--- src/rtl/loader_pkg.sv ---
// Shared definitions for the instruction loader: FSM states, stream
// constants and the instruction memory geometry.
// Optional build macro: LOADER_CHECKSUM_EN (adds the CHK state).
package loader_pkg;

    // Geometry of the instruction RAM this loader writes into.
    localparam int LDR_ADDR_W = 12;
    localparam int LDR_DATA_W = 17;
    localparam int LDR_DEPTH  = 2048;

    // Start-of-image marker.
    localparam logic [7:0] LDR_SYNC_BYTE = 8'hA5;

    // Each instruction word travels as this many bytes, LSB first.
    localparam int BYTES_PER_WORD = 3;

    typedef enum logic [3:0] {
        ST_IDLE   = 4'd0,
        ST_LEN_LO = 4'd1,
        ST_LEN_HI = 4'd2,
        ST_B0     = 4'd3,
        ST_B1     = 4'd4,
        ST_B2     = 4'd5,
        ST_DONE   = 4'd6,
        ST_ERR    = 4'd7
`ifdef LOADER_CHECKSUM_EN
        ,
        ST_CHK    = 4'd8
`endif
    } loader_state_e;

    // The top byte of a word only carries bit 16; anything in bits 7:1 is
    // a corrupted stream.
    function automatic logic pad_bits_set(input logic [7:0] top_byte);
        return |top_byte[7:1];
    endfunction

endpackage

--- src/rtl/instr_word_assembler.sv ---
// Collects the low bytes of an instruction word. The final (top) byte is
// not stored: the word and the padding flag are formed from the two held
// bytes plus the live byte, so the loader can decide and write on the same
// strobe that delivers the last byte.
module instr_word_assembler
    import loader_pkg::*;
(
    input  logic        clk,
    input  logic        rst,
    input  logic        load,
    input  logic [7:0]  byte_in,
    output logic [16:0] word_o,
    output logic        pad_err_o
);

    localparam int HELD_W = (BYTES_PER_WORD - 1) * 8;

    logic [HELD_W-1:0] held_q;
    logic [HELD_W-1:0] held_d;

    // Shift a new byte in from the top so the first byte ends up lowest.
    always_comb begin
        held_d = held_q;
        if (load) begin
            held_d = {byte_in, held_q[HELD_W-1:8]};
        end else begin
            held_d = held_q;
        end
    end

    // Byte holding register.
    always_ff @(posedge clk or posedge rst) begin
        if (rst) begin
            held_q <= '0;
        end else begin
            held_q <= held_d;
        end
    end

    assign word_o    = {byte_in[0], held_q};
    assign pad_err_o = pad_bits_set(byte_in);

endmodule

--- src/rtl/instr_loader.sv ---
// Instruction RAM writer: parses SYNC / length / word stream from the UART
// byte strobe, writes words into the instruction RAM and holds the core in
// reset until a complete image is in place.
// Optional build macro: LOADER_CHECKSUM_EN (trailing XOR checksum byte).
module instr_loader
    import loader_pkg::*;
#(
    parameter int         ADDR_W    = LDR_ADDR_W,
    parameter int         DATA_W    = LDR_DATA_W,
    parameter int         DEPTH     = LDR_DEPTH,
    parameter logic [7:0] SYNC_BYTE = LDR_SYNC_BYTE
) (
    input  logic              clk,
    input  logic              rst,
    input  logic              rx_valid,
    input  logic [7:0]        rx_data,
    output logic              wr_en,
    output logic [ADDR_W-1:0] wr_addr,
    output logic [DATA_W-1:0] wr_data,
    output logic              busy,
    output logic              done,
    output logic              err,
    output logic              core_hold
);

    localparam logic [15:0] DEPTH_W = 16'(DEPTH);

    loader_state_e     state_q, state_d;
    logic              wr_en_q, wr_en_d;
    logic [ADDR_W-1:0] wr_addr_q, wr_addr_d;
    logic [DATA_W-1:0] wr_data_q, wr_data_d;
    logic              busy_q, busy_d;
    logic              done_q, done_d;
    logic              err_q, err_d;
    logic              core_hold_q, core_hold_d;
    logic [7:0]        len_lo_q, len_lo_d;
    logic [ADDR_W-1:0] idx_q, idx_d;
    logic [ADDR_W-1:0] last_idx_q, last_idx_d;
`ifdef LOADER_CHECKSUM_EN
    logic [7:0]        xor_q, xor_d;
`endif

    logic              asm_load_s;
    logic [16:0]       word_s;
    logic              pad_err_s;
    logic [15:0]       n_s;

    assign n_s = {rx_data, len_lo_q};

    instr_word_assembler u_asm (
        .clk       (clk),
        .rst       (rst),
        .load      (asm_load_s),
        .byte_in   (rx_data),
        .word_o    (word_s),
        .pad_err_o (pad_err_s)
    );

    // Next-state and next-output logic; only strobed bytes move the FSM.
    always_comb begin
        state_d     = state_q;
        wr_en_d     = 1'b0;
        wr_addr_d   = wr_addr_q;
        wr_data_d   = wr_data_q;
        busy_d      = busy_q;
        done_d      = done_q;
        err_d       = err_q;
        core_hold_d = core_hold_q;
        len_lo_d    = len_lo_q;
        idx_d       = idx_q;
        last_idx_d  = last_idx_q;
        asm_load_s  = 1'b0;
`ifdef LOADER_CHECKSUM_EN
        xor_d       = xor_q;
`endif
        if (rx_valid) begin
            case (state_q)
                ST_IDLE, ST_DONE, ST_ERR: begin
                    if (rx_data == SYNC_BYTE) begin
                        state_d     = ST_LEN_LO;
                        busy_d      = 1'b1;
                        core_hold_d = 1'b1;
                        done_d      = 1'b0;
                        err_d       = 1'b0;
                        idx_d       = '0;
`ifdef LOADER_CHECKSUM_EN
                        xor_d       = 8'h00;
`endif
                    end else begin
                        state_d = state_q;
                    end
                end
                ST_LEN_LO: begin
                    len_lo_d = rx_data;
                    state_d  = ST_LEN_HI;
                end
                ST_LEN_HI: begin
                    if (n_s == 16'd0) begin
`ifdef LOADER_CHECKSUM_EN
                        state_d     = ST_CHK;
`else
                        state_d     = ST_DONE;
                        busy_d      = 1'b0;
                        done_d      = 1'b1;
                        core_hold_d = 1'b0;
`endif
                    end else if (n_s > DEPTH_W) begin
                        state_d     = ST_ERR;
                        busy_d      = 1'b0;
                        err_d       = 1'b1;
                        core_hold_d = 1'b1;
                    end else begin
                        state_d    = ST_B0;
                        idx_d      = '0;
                        last_idx_d = n_s[ADDR_W-1:0] - ADDR_W'(1);
                    end
                end
                ST_B0: begin
                    asm_load_s = 1'b1;
                    state_d    = ST_B1;
                end
                ST_B1: begin
                    asm_load_s = 1'b1;
                    state_d    = ST_B2;
                end
                ST_B2: begin
                    if (pad_err_s) begin
                        state_d     = ST_ERR;
                        busy_d      = 1'b0;
                        err_d       = 1'b1;
                        core_hold_d = 1'b1;
                    end else begin
                        wr_en_d   = 1'b1;
                        wr_addr_d = idx_q;
                        wr_data_d = word_s;
                        if (idx_q == last_idx_q) begin
`ifdef LOADER_CHECKSUM_EN
                            state_d     = ST_CHK;
`else
                            state_d     = ST_DONE;
                            busy_d      = 1'b0;
                            done_d      = 1'b1;
                            core_hold_d = 1'b0;
`endif
                        end else begin
                            idx_d   = idx_q + ADDR_W'(1);
                            state_d = ST_B0;
                        end
                    end
                end
`ifdef LOADER_CHECKSUM_EN
                ST_CHK: begin
                    if (rx_data == xor_q) begin
                        state_d     = ST_DONE;
                        busy_d      = 1'b0;
                        done_d      = 1'b1;
                        core_hold_d = 1'b0;
                    end else begin
                        state_d     = ST_ERR;
                        busy_d      = 1'b0;
                        err_d       = 1'b1;
                        core_hold_d = 1'b1;
                    end
                end
`endif
                default: begin
                    state_d     = ST_IDLE;
                    busy_d      = 1'b0;
                    done_d      = 1'b0;
                    err_d       = 1'b0;
                    core_hold_d = 1'b1;
                end
            endcase
`ifdef LOADER_CHECKSUM_EN
            // Every byte after SYNC up to the checksum itself is folded in.
            if (state_q == ST_LEN_LO || state_q == ST_LEN_HI ||
                state_q == ST_B0 || state_q == ST_B1 || state_q == ST_B2) begin
                xor_d = xor_q ^ rx_data;
            end else begin
                xor_d = xor_d;
            end
`endif
        end else begin
            state_d = state_q;
        end
    end

    // State, counters and registered outputs.
    always_ff @(posedge clk or posedge rst) begin
        if (rst) begin
            state_q     <= ST_IDLE;
            wr_en_q     <= 1'b0;
            wr_addr_q   <= '0;
            wr_data_q   <= '0;
            busy_q      <= 1'b0;
            done_q      <= 1'b0;
            err_q       <= 1'b0;
            core_hold_q <= 1'b1;
            len_lo_q    <= 8'h00;
            idx_q       <= '0;
            last_idx_q  <= '0;
`ifdef LOADER_CHECKSUM_EN
            xor_q       <= 8'h00;
`endif
        end else begin
            state_q     <= state_d;
            wr_en_q     <= wr_en_d;
            wr_addr_q   <= wr_addr_d;
            wr_data_q   <= wr_data_d;
            busy_q      <= busy_d;
            done_q      <= done_d;
            err_q       <= err_d;
            core_hold_q <= core_hold_d;
            len_lo_q    <= len_lo_d;
            idx_q       <= idx_d;
            last_idx_q  <= last_idx_d;
`ifdef LOADER_CHECKSUM_EN
            xor_q       <= xor_d;
`endif
        end
    end

    assign wr_en     = wr_en_q;
    assign wr_addr   = wr_addr_q;
    assign wr_data   = wr_data_q;
    assign busy      = busy_q;
    assign done      = done_q;
    assign err       = err_q;
    assign core_hold = core_hold_q;

endmodule
--- config.mk ---
export PLATFORM = ihp-sg13g2
export DESIGN_NAME = instr_loader
export DESIGN_NICKNAME = d
export VERILOG_FILES = /design/src/rtl/loader_pkg.sv /design/src/rtl/instr_word_assembler.sv /design/src/rtl/instr_loader.sv
export SDC_FILE = /design/constraint.sdc
export NUM_CORES = 1
export LEC_CHECK = 0
export BUFFER_PORTS_ARGS = -buffer_cell sg13g2_buf_2
export CAP_MARGIN = 10
export CORE_MARGIN = 24
export CORE_UTILIZATION = 45
export CTS_CLUSTER_DIAMETER = 50
export DETAILED_ROUTE_END_ITERATION = 6
export GPL_TIMING_DRIVEN = 1
export PLACE_DENSITY_LB_ADDON = 0.08
export SLEW_MARGIN = 15
export SYNTH_ARGS = -nofsm -noshare
export SYNTH_HDL_FRONTEND = slang
export SYNTH_SLANG_ARGS = --single-unit
--- constraint.sdc ---
create_clock -name clk -period 2.36 [get_ports clk]
set_clock_uncertainty 0.1 [all_clocks]
set_input_delay 0.472 -clock clk [delete_from_list [all_inputs] [get_ports clk]]
set_output_delay 0.472 -clock clk [all_outputs]
set_load 0.05 [all_outputs]
[Word-level counts from Yosys, hierarchy flattened]
Index checks and enable logic that the tools add are counted.
Word-level totals
  bits in registers: 86
  word-level logic and storage cells: 89
Cells by class
  equality and inequality tests: 20
  muxes and demuxes: 35
  reduce and logical (&&, ||, !) cells: 15
  add/subtract/negate cells: 2
  bitwise gates (word level): 4
  $lt $le $gt $ge: 1
Operator list (count)
  $mux 12: 5
  $pmux 12 s3: 1
  $pmux 4 s6: 1
  $mux 1: 19
  $ne 2x2->1 const B: 9
  $eq 4x3->1 const B: 4
  $gt 16x12->1 const B: 1
  $logic_not 16->1: 1
  $pmux 1 s4: 4
  $add 12x1->12 const B: 1
  $eq 12x12->1: 1
  $mux 3: 4
  $reduce_and 6->1: 2
  $sub 12x1->12 const B: 1
  $eq 4x2->1 const B: 2
  $eq 8x8->1 const B: 1
  $reduce_and 7->1: 1
  $reduce_or 7->1: 1
  $ne 3x3->1 const B: 2
  $reduce_or 3->1: 2
  $reduce_and 5->1: 1
  $eq 4x1->1 const B: 1
  $logic_not 4->1: 1
  $mux 4: 1
  6 further kinds: 10

[Depth between registers and ports, before layout]
Gate-level depths: netlist of the first run.
  depth after elaboration: 4
  mapped depth: 9

[Hierarchy]
Synthesis of the first run repeated with hierarchy kept, for this count alone.
Unflattened totals
  cells, all modules: 350
  area total of the unflattened synthesis: 7322.7 µm²
By module, submodules not included
  instr_loader: cells an instance 311, times used 1, area an instance 6107.0 µm², seq. area each 3380.2 µm²
  instr_word_assembler: cells an instance 39, times used 1, area an instance 1215.6 µm², seq. area each 783.8 µm²

[Worst setup path after synthesis of the first run]
Ideal clock, no wire load.
  kind: in2reg
  from: input port rx_data[4]
  to: register wr_addr_q[10] (netlist: wr_addr[10])
  slack: 0.693 ns
  library setup time: 0.123 ns
  stages: 7
  path buffers: 2
  data required time: 2.137 ns
  data arrival time: 1.443 ns
  cells stage by stage: or4_1 > nor4_2 > and2_1 > and2_1 > buf_2 > buf_8 > mux2_1
Between the ends
  cells in the longest elaborated chain, start to end: 3
RTL lines
  start: declaration: RTL line instr_loader.sv:16  | input logic [7:0] rx_data,
  $reduce_or 7->1: RTL line loader_pkg.sv:35  | return |top_byte[7:1];
  $not 1->1 (no line)
  $reduce_and 3->1 (no line)
  end signal: assignment: RTL line instr_loader.sv:208  | wr_addr_q <= wr_addr_d;
  end: declaration: RTL line instr_loader.sv:30  | logic [ADDR_W-1:0] wr_addr_q, wr_addr_d;
No other way between the ends.
A chain may end at the register's enable or synchronous reset.

[Final worst setup path of the first run]
  from: register state_q[2]
  to: register wr_data_q[13] (netlist: wr_data[13])
Between the ends
  cells in the longest elaborated chain, start to end: 2
RTL lines
  start: declaration: RTL line instr_loader.sv:28  | loader_state_e state_q, state_d;
  start signal: assignment: RTL line instr_loader.sv:206  | state_q <= state_d;
  $eq 4x3->1: RTL line instr_loader.sv:77  | case (state_q)
  $reduce_and 3->1 (no line)
  end signal: assignment: RTL line instr_loader.sv:209  | wr_data_q <= wr_data_d;
  end: declaration: RTL line instr_loader.sv:31  | logic [DATA_W-1:0] wr_data_q, wr_data_d;
No other way between the ends.

==> results of run 1 <==
## flip-flops by register name, indices dropped and copies added, names as in the netlist, 3 cells and up
| signal | count |
|---|---|
| idx_q | 12 |
| last_idx_q | 12 |
| len_lo_q | 8 |
| state_q | 3 |
| u_asm.held_q | 16 |
| wr_addr | 12 |
| wr_data | 17 |
## path summary, 6_finish.rpt
kind	startpoint	endpoint	slack [ns]	cells past startpoint
worst max register to register	state_q[2]	wr_data[13]	0.54	7
min in group asynchronous	rst	wr_en	0.37	2
worst min register to register	last_idx_q[11]	last_idx_q[11]	0.18	1
max in group asynchronous	rst	idx_q[10]	1.25	4
worst min-delay path	last_idx_q[11]	last_idx_q[11]	0.18	1
worst max-delay path	state_q[2]	wr_data[13]	0.54	7
## cells by family after synthesis
| family | synth area share [%] |
|---|---|
| AOI/OAI and AO/OA | 8.230 |
| buffers and inverters | 3.831 |
| DFF | 57.09 |
| xor gates and xnor gates | 4.179 |
| muxes | 14.45 |
| and+or+nand+nor | 12.21 |
## power by group through the flow
stage | combinational (mW) | clock [mW] | sequential, mW
global route | 1.01 | 0.998 | 2.72
CTS | 0.916 | 0.936 | 2.68
global placement | 0.898 | 0 | 2.70
detailed placement | 0.904 | 0 | 2.71
floorplan | 0.672 | 0 | 2.71
finish | 0.905 | 0.910 | 2.68
## critical path: cells and delay by family (launching register included)
family	cells	cell delay (ns)
buffers and inverters	2	0.40
DFF	1	0.26
muxes	1	0.18
and+or+nand+nor	4	0.76
## routing by layer
layer   vias up  share of wire [%]  GRT usage [%]
Metal1     1466                  -              -
Metal2     1306                 53          14.13
Metal5        -                  0              0
Metal3       27                 46          9.283
Metal4        0               0.67              0
## synthesized netlist by cell type (2+ instances only)
library cell  instances  share of area, %
buf_2                 5              0.62
and3_1                4              0.70
a22oi_1               8               1.2
inv_1                19               1.4
nand2_1              22               2.2
and4_1                6               1.2
buf_1                 5              0.50
nand4_1               2              0.30
xnor2_1               6               1.2
dfrbpq_1             85                57
nand3_1               6              0.75
nor2_1               15               1.5
nand2b_1              5              0.62
nor2b_1              10               1.2
buf_8                 4               1.3
o21ai_1              27               3.4
xor2_1               15               3.0
nor3_1                4              0.50
mux2_1               57                14
a21o_1                5              0.87
a21oi_1              21               2.6
nor4_1                4              0.60
and2_1               10               1.2
nor4_2                3              0.90
## layout make-up
class / instances / area (um^2)
clock buffers: 17 / 391.9
multi-input cells: 235 / 2850
clock inverters: 11 / 59.88
inverters: 19 / 103.4
fillers: 871 / 7675
repair buffers: 72 / 622.3
flip-flops and latches: 85 / 4164
==> flow_summary.json, run 1 <==
{
  "drv_fanout": 1,
  "cts_tree": "done",
  "tns_ns": 0,
  "track_usage_pct": 5.722,
  "clk_latency_ns": 0.34,
  "cts_sinks": 85,
  "slew_viol_final": 0,
  "vias": 2799,
  "min_period_over_period_pct": 76.95,
  "p_int_mw": 3.426,
  "num_antenna_cells": 0,
  "p_seq_share_pct": 59.6,
  "ys_seq_elements": 85,
  "slowest_stage": "dfrbpq_1",
  "dr_wl_metal3_mm": 5.804,
  "cp.arrival_ns": 1.93,
  "final_cell_area_mm2": 0.008192,
  "ctsResizeCount": 0,
  "antenna_found_initial": 0,
  "ios": 45,
  "end_kind": "register",
  "p_leak_nw": 525.5,
  "area_growth_pct": 12.31,
  "clk_pin_slew_ns": 0.04,
  "crit_type": "register to register",
  "drt_wl_total_mm": 12.50,
  "place_inst": 411,
  "cp_data_required_time_ns": 2.48,
  "post_cts.repair.setup_buffers": 0,
  "final_common_cell": "dfrbpq_1",
  "finalSetupViolCount": 0,
  "post-route-util_pct": 51.63,
  "ant_nets": 0,
  "layout.nets": 441,
  "wl_per_cell_um": 28.47,
  "syn_avg_cell_area_um2": 20.66,
  "syn-num-nets": 364,
  "hold_buffers": 0,
  "crit_chain": "nor2b_1, and2_1, and2_1, and2_1, buf_1, buf_2, mux2_1",
  "hp-class": "register to register",
  "seq_area_frac_synth_pct": 57.09,
  "io_buffers": 44,
  "wl_metal4_um": 84,
  "first_pass_iters": 4,
  "core-area_mm2": 0.01587,
  "worst_pin_slew_ns": 0.2651,
  "grt_pass1_vias": 2958,
  "rows": 33,
  "yosysUniqueCellTypes": 29,
  "dpl.hpwl_mm": 9.334,
  "drc": 0,
  "grt_max_degree": 17,
  "wl_metal2_mm": 6.610,
  "yosysWarnings": 1,
  "hold_viol": 0,
  "synthCells": 353,
  "vias_per_cell": 6.376,
  "netSwitchingFraction_pct": 23.78,
  "period_needed_ns": 1.816,
  "status": "finished with violations",
  "layout_common_cells": "dfrbpq_1 (85), mux2_1 (57), buf_2 (47), inv_1 (30), o21ai_1 (27)",
  "cp-start-kind": "register",
  "cp_max_fo": 8,
  "violations": "max-fanout violations",
  "dpl-instance-area_mm2": 0.007740,
  "fin_hold_ws_ns": 0.1824,
  "die_area_mm2": 0.03074,
  "power_switching_mw": 1.069,
  "synthFlopType": "dfrbpq_1",
  "p_comb_share_pct": 20.1,
  "grt_pass1_wl_mm": 19.72,
  "rsz0062_at_grt": "no",
  "cts_buffers": 17,
  "htree_levels": 4,
  "ctsRootBufferMaster": "buf_4",
  "cts_buffer_depth": 2,
  "die_x_um": 175.3,
  "drive_above_1_share_pct": 15.95,
  "relSlewSlack_pct": 89.43,
  "fin_ws_ns": 0.5440,
  "final_cells": 439,
  "critPathMostFrequentCell": "and2_1",
  "syn_area_mm2": 0.007294,
  "die-height_um": 175.3,
  "power_density_mw_per_mm2": 548.8,
  "maxClockFrequency_mhz": 550.7,
  "tapCellCount": 0,
  "clockPowerShare_pct": 20.2,
  "initial_core_util_pct": 45.97,
  "total_power_mw": 4.496,
  "gp_congestion": 0.4831,
  "drt_iter0_markers": 110,
  "worst_ir_drop_vdd_mv": 5.296,
  "dpl_worst_slack_ns": 0.2236,
  "crit_path_max_incr_delay_ns": 0.26,
  "maxCapViolations": 0,
  "overflow": 0
}
(Power assumes the default switching activity.)
==> run 2: changes to the inputs <==
==> constraint.sdc (replaced) <==
create_clock -name clk -period 1.5 [get_ports clk]
set_clock_uncertainty 0.1 [all_clocks]
set_input_delay 0.3 -clock clk [delete_from_list [all_inputs] [get_ports clk]]
set_output_delay 0.3 -clock clk [all_outputs]
set_load 0.05 [all_outputs]
==> flow_summary.json, run 2 (same netlist as run 1, synthesis figures left out) <==
{
  "dpl-instance-area_mm2": 0.008379,
  "post-route-util_pct": 55.92,
  "final_common_cell": "dfrbpq_1",
  "grt_pass1_vias": 3217,
  "slowest_stage": "dfrbpq_2",
  "slew_viol_final": 0,
  "io_buffers": 44,
  "die-height_um": 175.3,
  "ctsRootBufferMaster": "buf_4",
  "period_needed_ns": 1.396,
  "clk_pin_slew_ns": 0.04,
  "die_area_mm2": 0.03074,
  "wl_metal4_um": 82,
  "dpl.hpwl_mm": 10.13,
  "ios": 45,
  "tns_ns": 0,
  "die_x_um": 175.3,
  "cts_sinks": 85,
  "setup.worst_path.start": "len_lo_q[6]",
  "antenna_found_initial": 0,
  "vias": 2978,
  "worst_pin_slew_ns": 0.2442,
  "status": "finished with violations",
  "violations": "max-fanout violations",
  "nFillCells": 862,
  "cp-start-kind": "register",
  "rr_startpoint": "len_lo_q[6]",
  "cp_data_required_time_ns": 1.63,
  "cts_buffers": 17,
  "grt_pass1_wl_mm": 21.15,
  "hold_viol": 0,
  "clk_latency_ns": 0.34,
  "tapCellCount": 0,
  "p_comb_share_pct": 23.7,
  "end_kind": "register",
  "grt_max_degree": 17,
  "netSwitchingFraction_pct": 24.01,
  "ff2ff_setup_slack_ns": 0.10,
  "track_usage_pct": 6.090,
  "p_int_mw": 5.566,
  "core-area_mm2": 0.01587,
  "largest_reg_flops": 17,
  "drv_fanout": 1,
  "worst_r2r_endpoint": "idx_q[7]",
  "overflow": 0,
  "maxClockFrequency_mhz": 716.2,
  "htree_levels": 4,
  "relSlewSlack_pct": 90.26,
  "layout.nets": 501,
  "gp_congestion": 0.4895,
  "worst_ir_drop_vdd_mv": 8.974,
  "area_growth_pct": 21.64,
  "num_antenna_cells": 0,
  "ant_nets": 0,
  "power_density_mw_per_mm2": 825.6,
  "wl_metal2_mm": 7.049,
  "cp.arrival_ns": 1.52,
  "drc": 0,
  "first_pass_iters": 4,
  "clockPowerShare_pct": 19.7,
  "p_seq_share_pct": 56.6,
  "vias_per_cell": 5.968,
  "power_switching_mw": 1.759,
  "p_leak_nw": 491.7,
  "crit_path_max_incr_delay_ns": 0.19,
  "dr_wl_metal3_mm": 5.986,
  "crit_type": "register to register",
  "endpoint": "idx_q[7]",
  "total_power_mw": 7.325,
  "cp_max_fo": 2,
  "drt_wl_total_mm": 13.12,
  "initial_core_util_pct": 45.97,
  "min_period_over_period_pct": 93.08,
  "crit_chain": "nor4_2, nand3_1, mux2_1, a221oi_1, buf_2, nand2_1, a21o_1",
  "maxCapViolations": 0,
  "hp-class": "input pin to async pin",
  "finalSetupViolCount": 0,
  "wl_per_cell_um": 26.29,
  "layout_common_cells": "dfrbpq_1 (83), buf_1 (63), mux2_1 (57), buf_2 (54), inv_1 (29)",
  "rows": 33,
  "hold_buffers": 0,
  "drive_above_1_share_pct": 19.44,
  "cts_tree": "done",
  "final_cell_area_mm2": 0.008872,
  "r2r_cells": 7,
  "cts_buffer_depth": 2,
  "drt_iter0_markers": 157
}
run 2: cell types whose count changed in the layout (fill, tap and decap cells not counted), sizes merged:
cell | before | now
buf | 89 | 149
run 2: how the worst min path moves through the flow:
| stage | from | end | slack (ns) | cells after the start |
|---|---|---|---|---|
| 5_1_grt | rst | wr_data[8] | 0.09 | 2 |
| 4_1_cts | rst | wr_data[8] | 0.11 | 2 |
| 6_report | rst | wr_data[8] | 0.11 | 2 |
| 3_3_place_gp | done | done | 0.17 | 2 |
| 2_1_floorplan | last_idx_q[11] | last_idx_q[11] | 0.17 | 1 |
| 3_5_place_dp | err | err | 0.17 | 2 |
run 2: repair_timing:
item | 4_1_cts | 5_1_grt
setup buffers | 0 | 2
gates resized for setup | 0 | 7
hold endpoints to repair | 0 | 0
endpoints found under the setup margin | 0 | 17
run 2: cell type report:
| class | instances | area [um^2] | area share (%) |
|---|---|---|---|
| sequential | 85 | 4168 | 46.97 |
| clock buffer | 17 | 391.9 | 4.417 |
| multi-input combinational | 235 | 2879 | 32.45 |
| timing repair buffer | 132 | 1268 | 14.29 |
| inverter | 19 | 105.2 | 1.186 |
| clock inverter | 11 | 59.88 | 0.6748 |
run 2: metrics by stage:
step	instances	hold slack [ns]	worst slack (ns)
finish	499	0.1103	0.1038
global route	499	0.08924	-0.009040
CTS	498	0.1052	0.04710
detailed placement	470	0.1736	-0.1144
global placement	470	0.1728	-0.09172
floorplan	353	0.1650	0.005453
run 2: power groups by stage:
stage | clock [mW] | sequential, mW | combinational, mW
floorplan | 0 | 4.25 | 1.06
global placement | 0 | 4.17 | 1.68
detailed placement | 0 | 4.18 | 1.70
CTS | 1.47 | 4.14 | 1.72
global route | 1.57 | 4.19 | 1.95
finish | 1.44 | 4.14 | 1.74
run 2: worst max-delay path, delay by kind of cell (launching register included):
family	cells	cell delay [ns]
AO/OA/AOI/OAI	2	0.31
flip-flops	1	0.19
buffers and inverters	1	0.13
multiplexers	1	0.17
AND/OR/NAND/NOR	3	0.39
run 2: routing by layer:
metal	up-vias	track usage, %	share of wire, %
Metal5	-	0	0
Metal4	0	0	0.63
Metal3	24	9.881	46
Metal2	1366	15.04	54
Metal1	1588	-	-
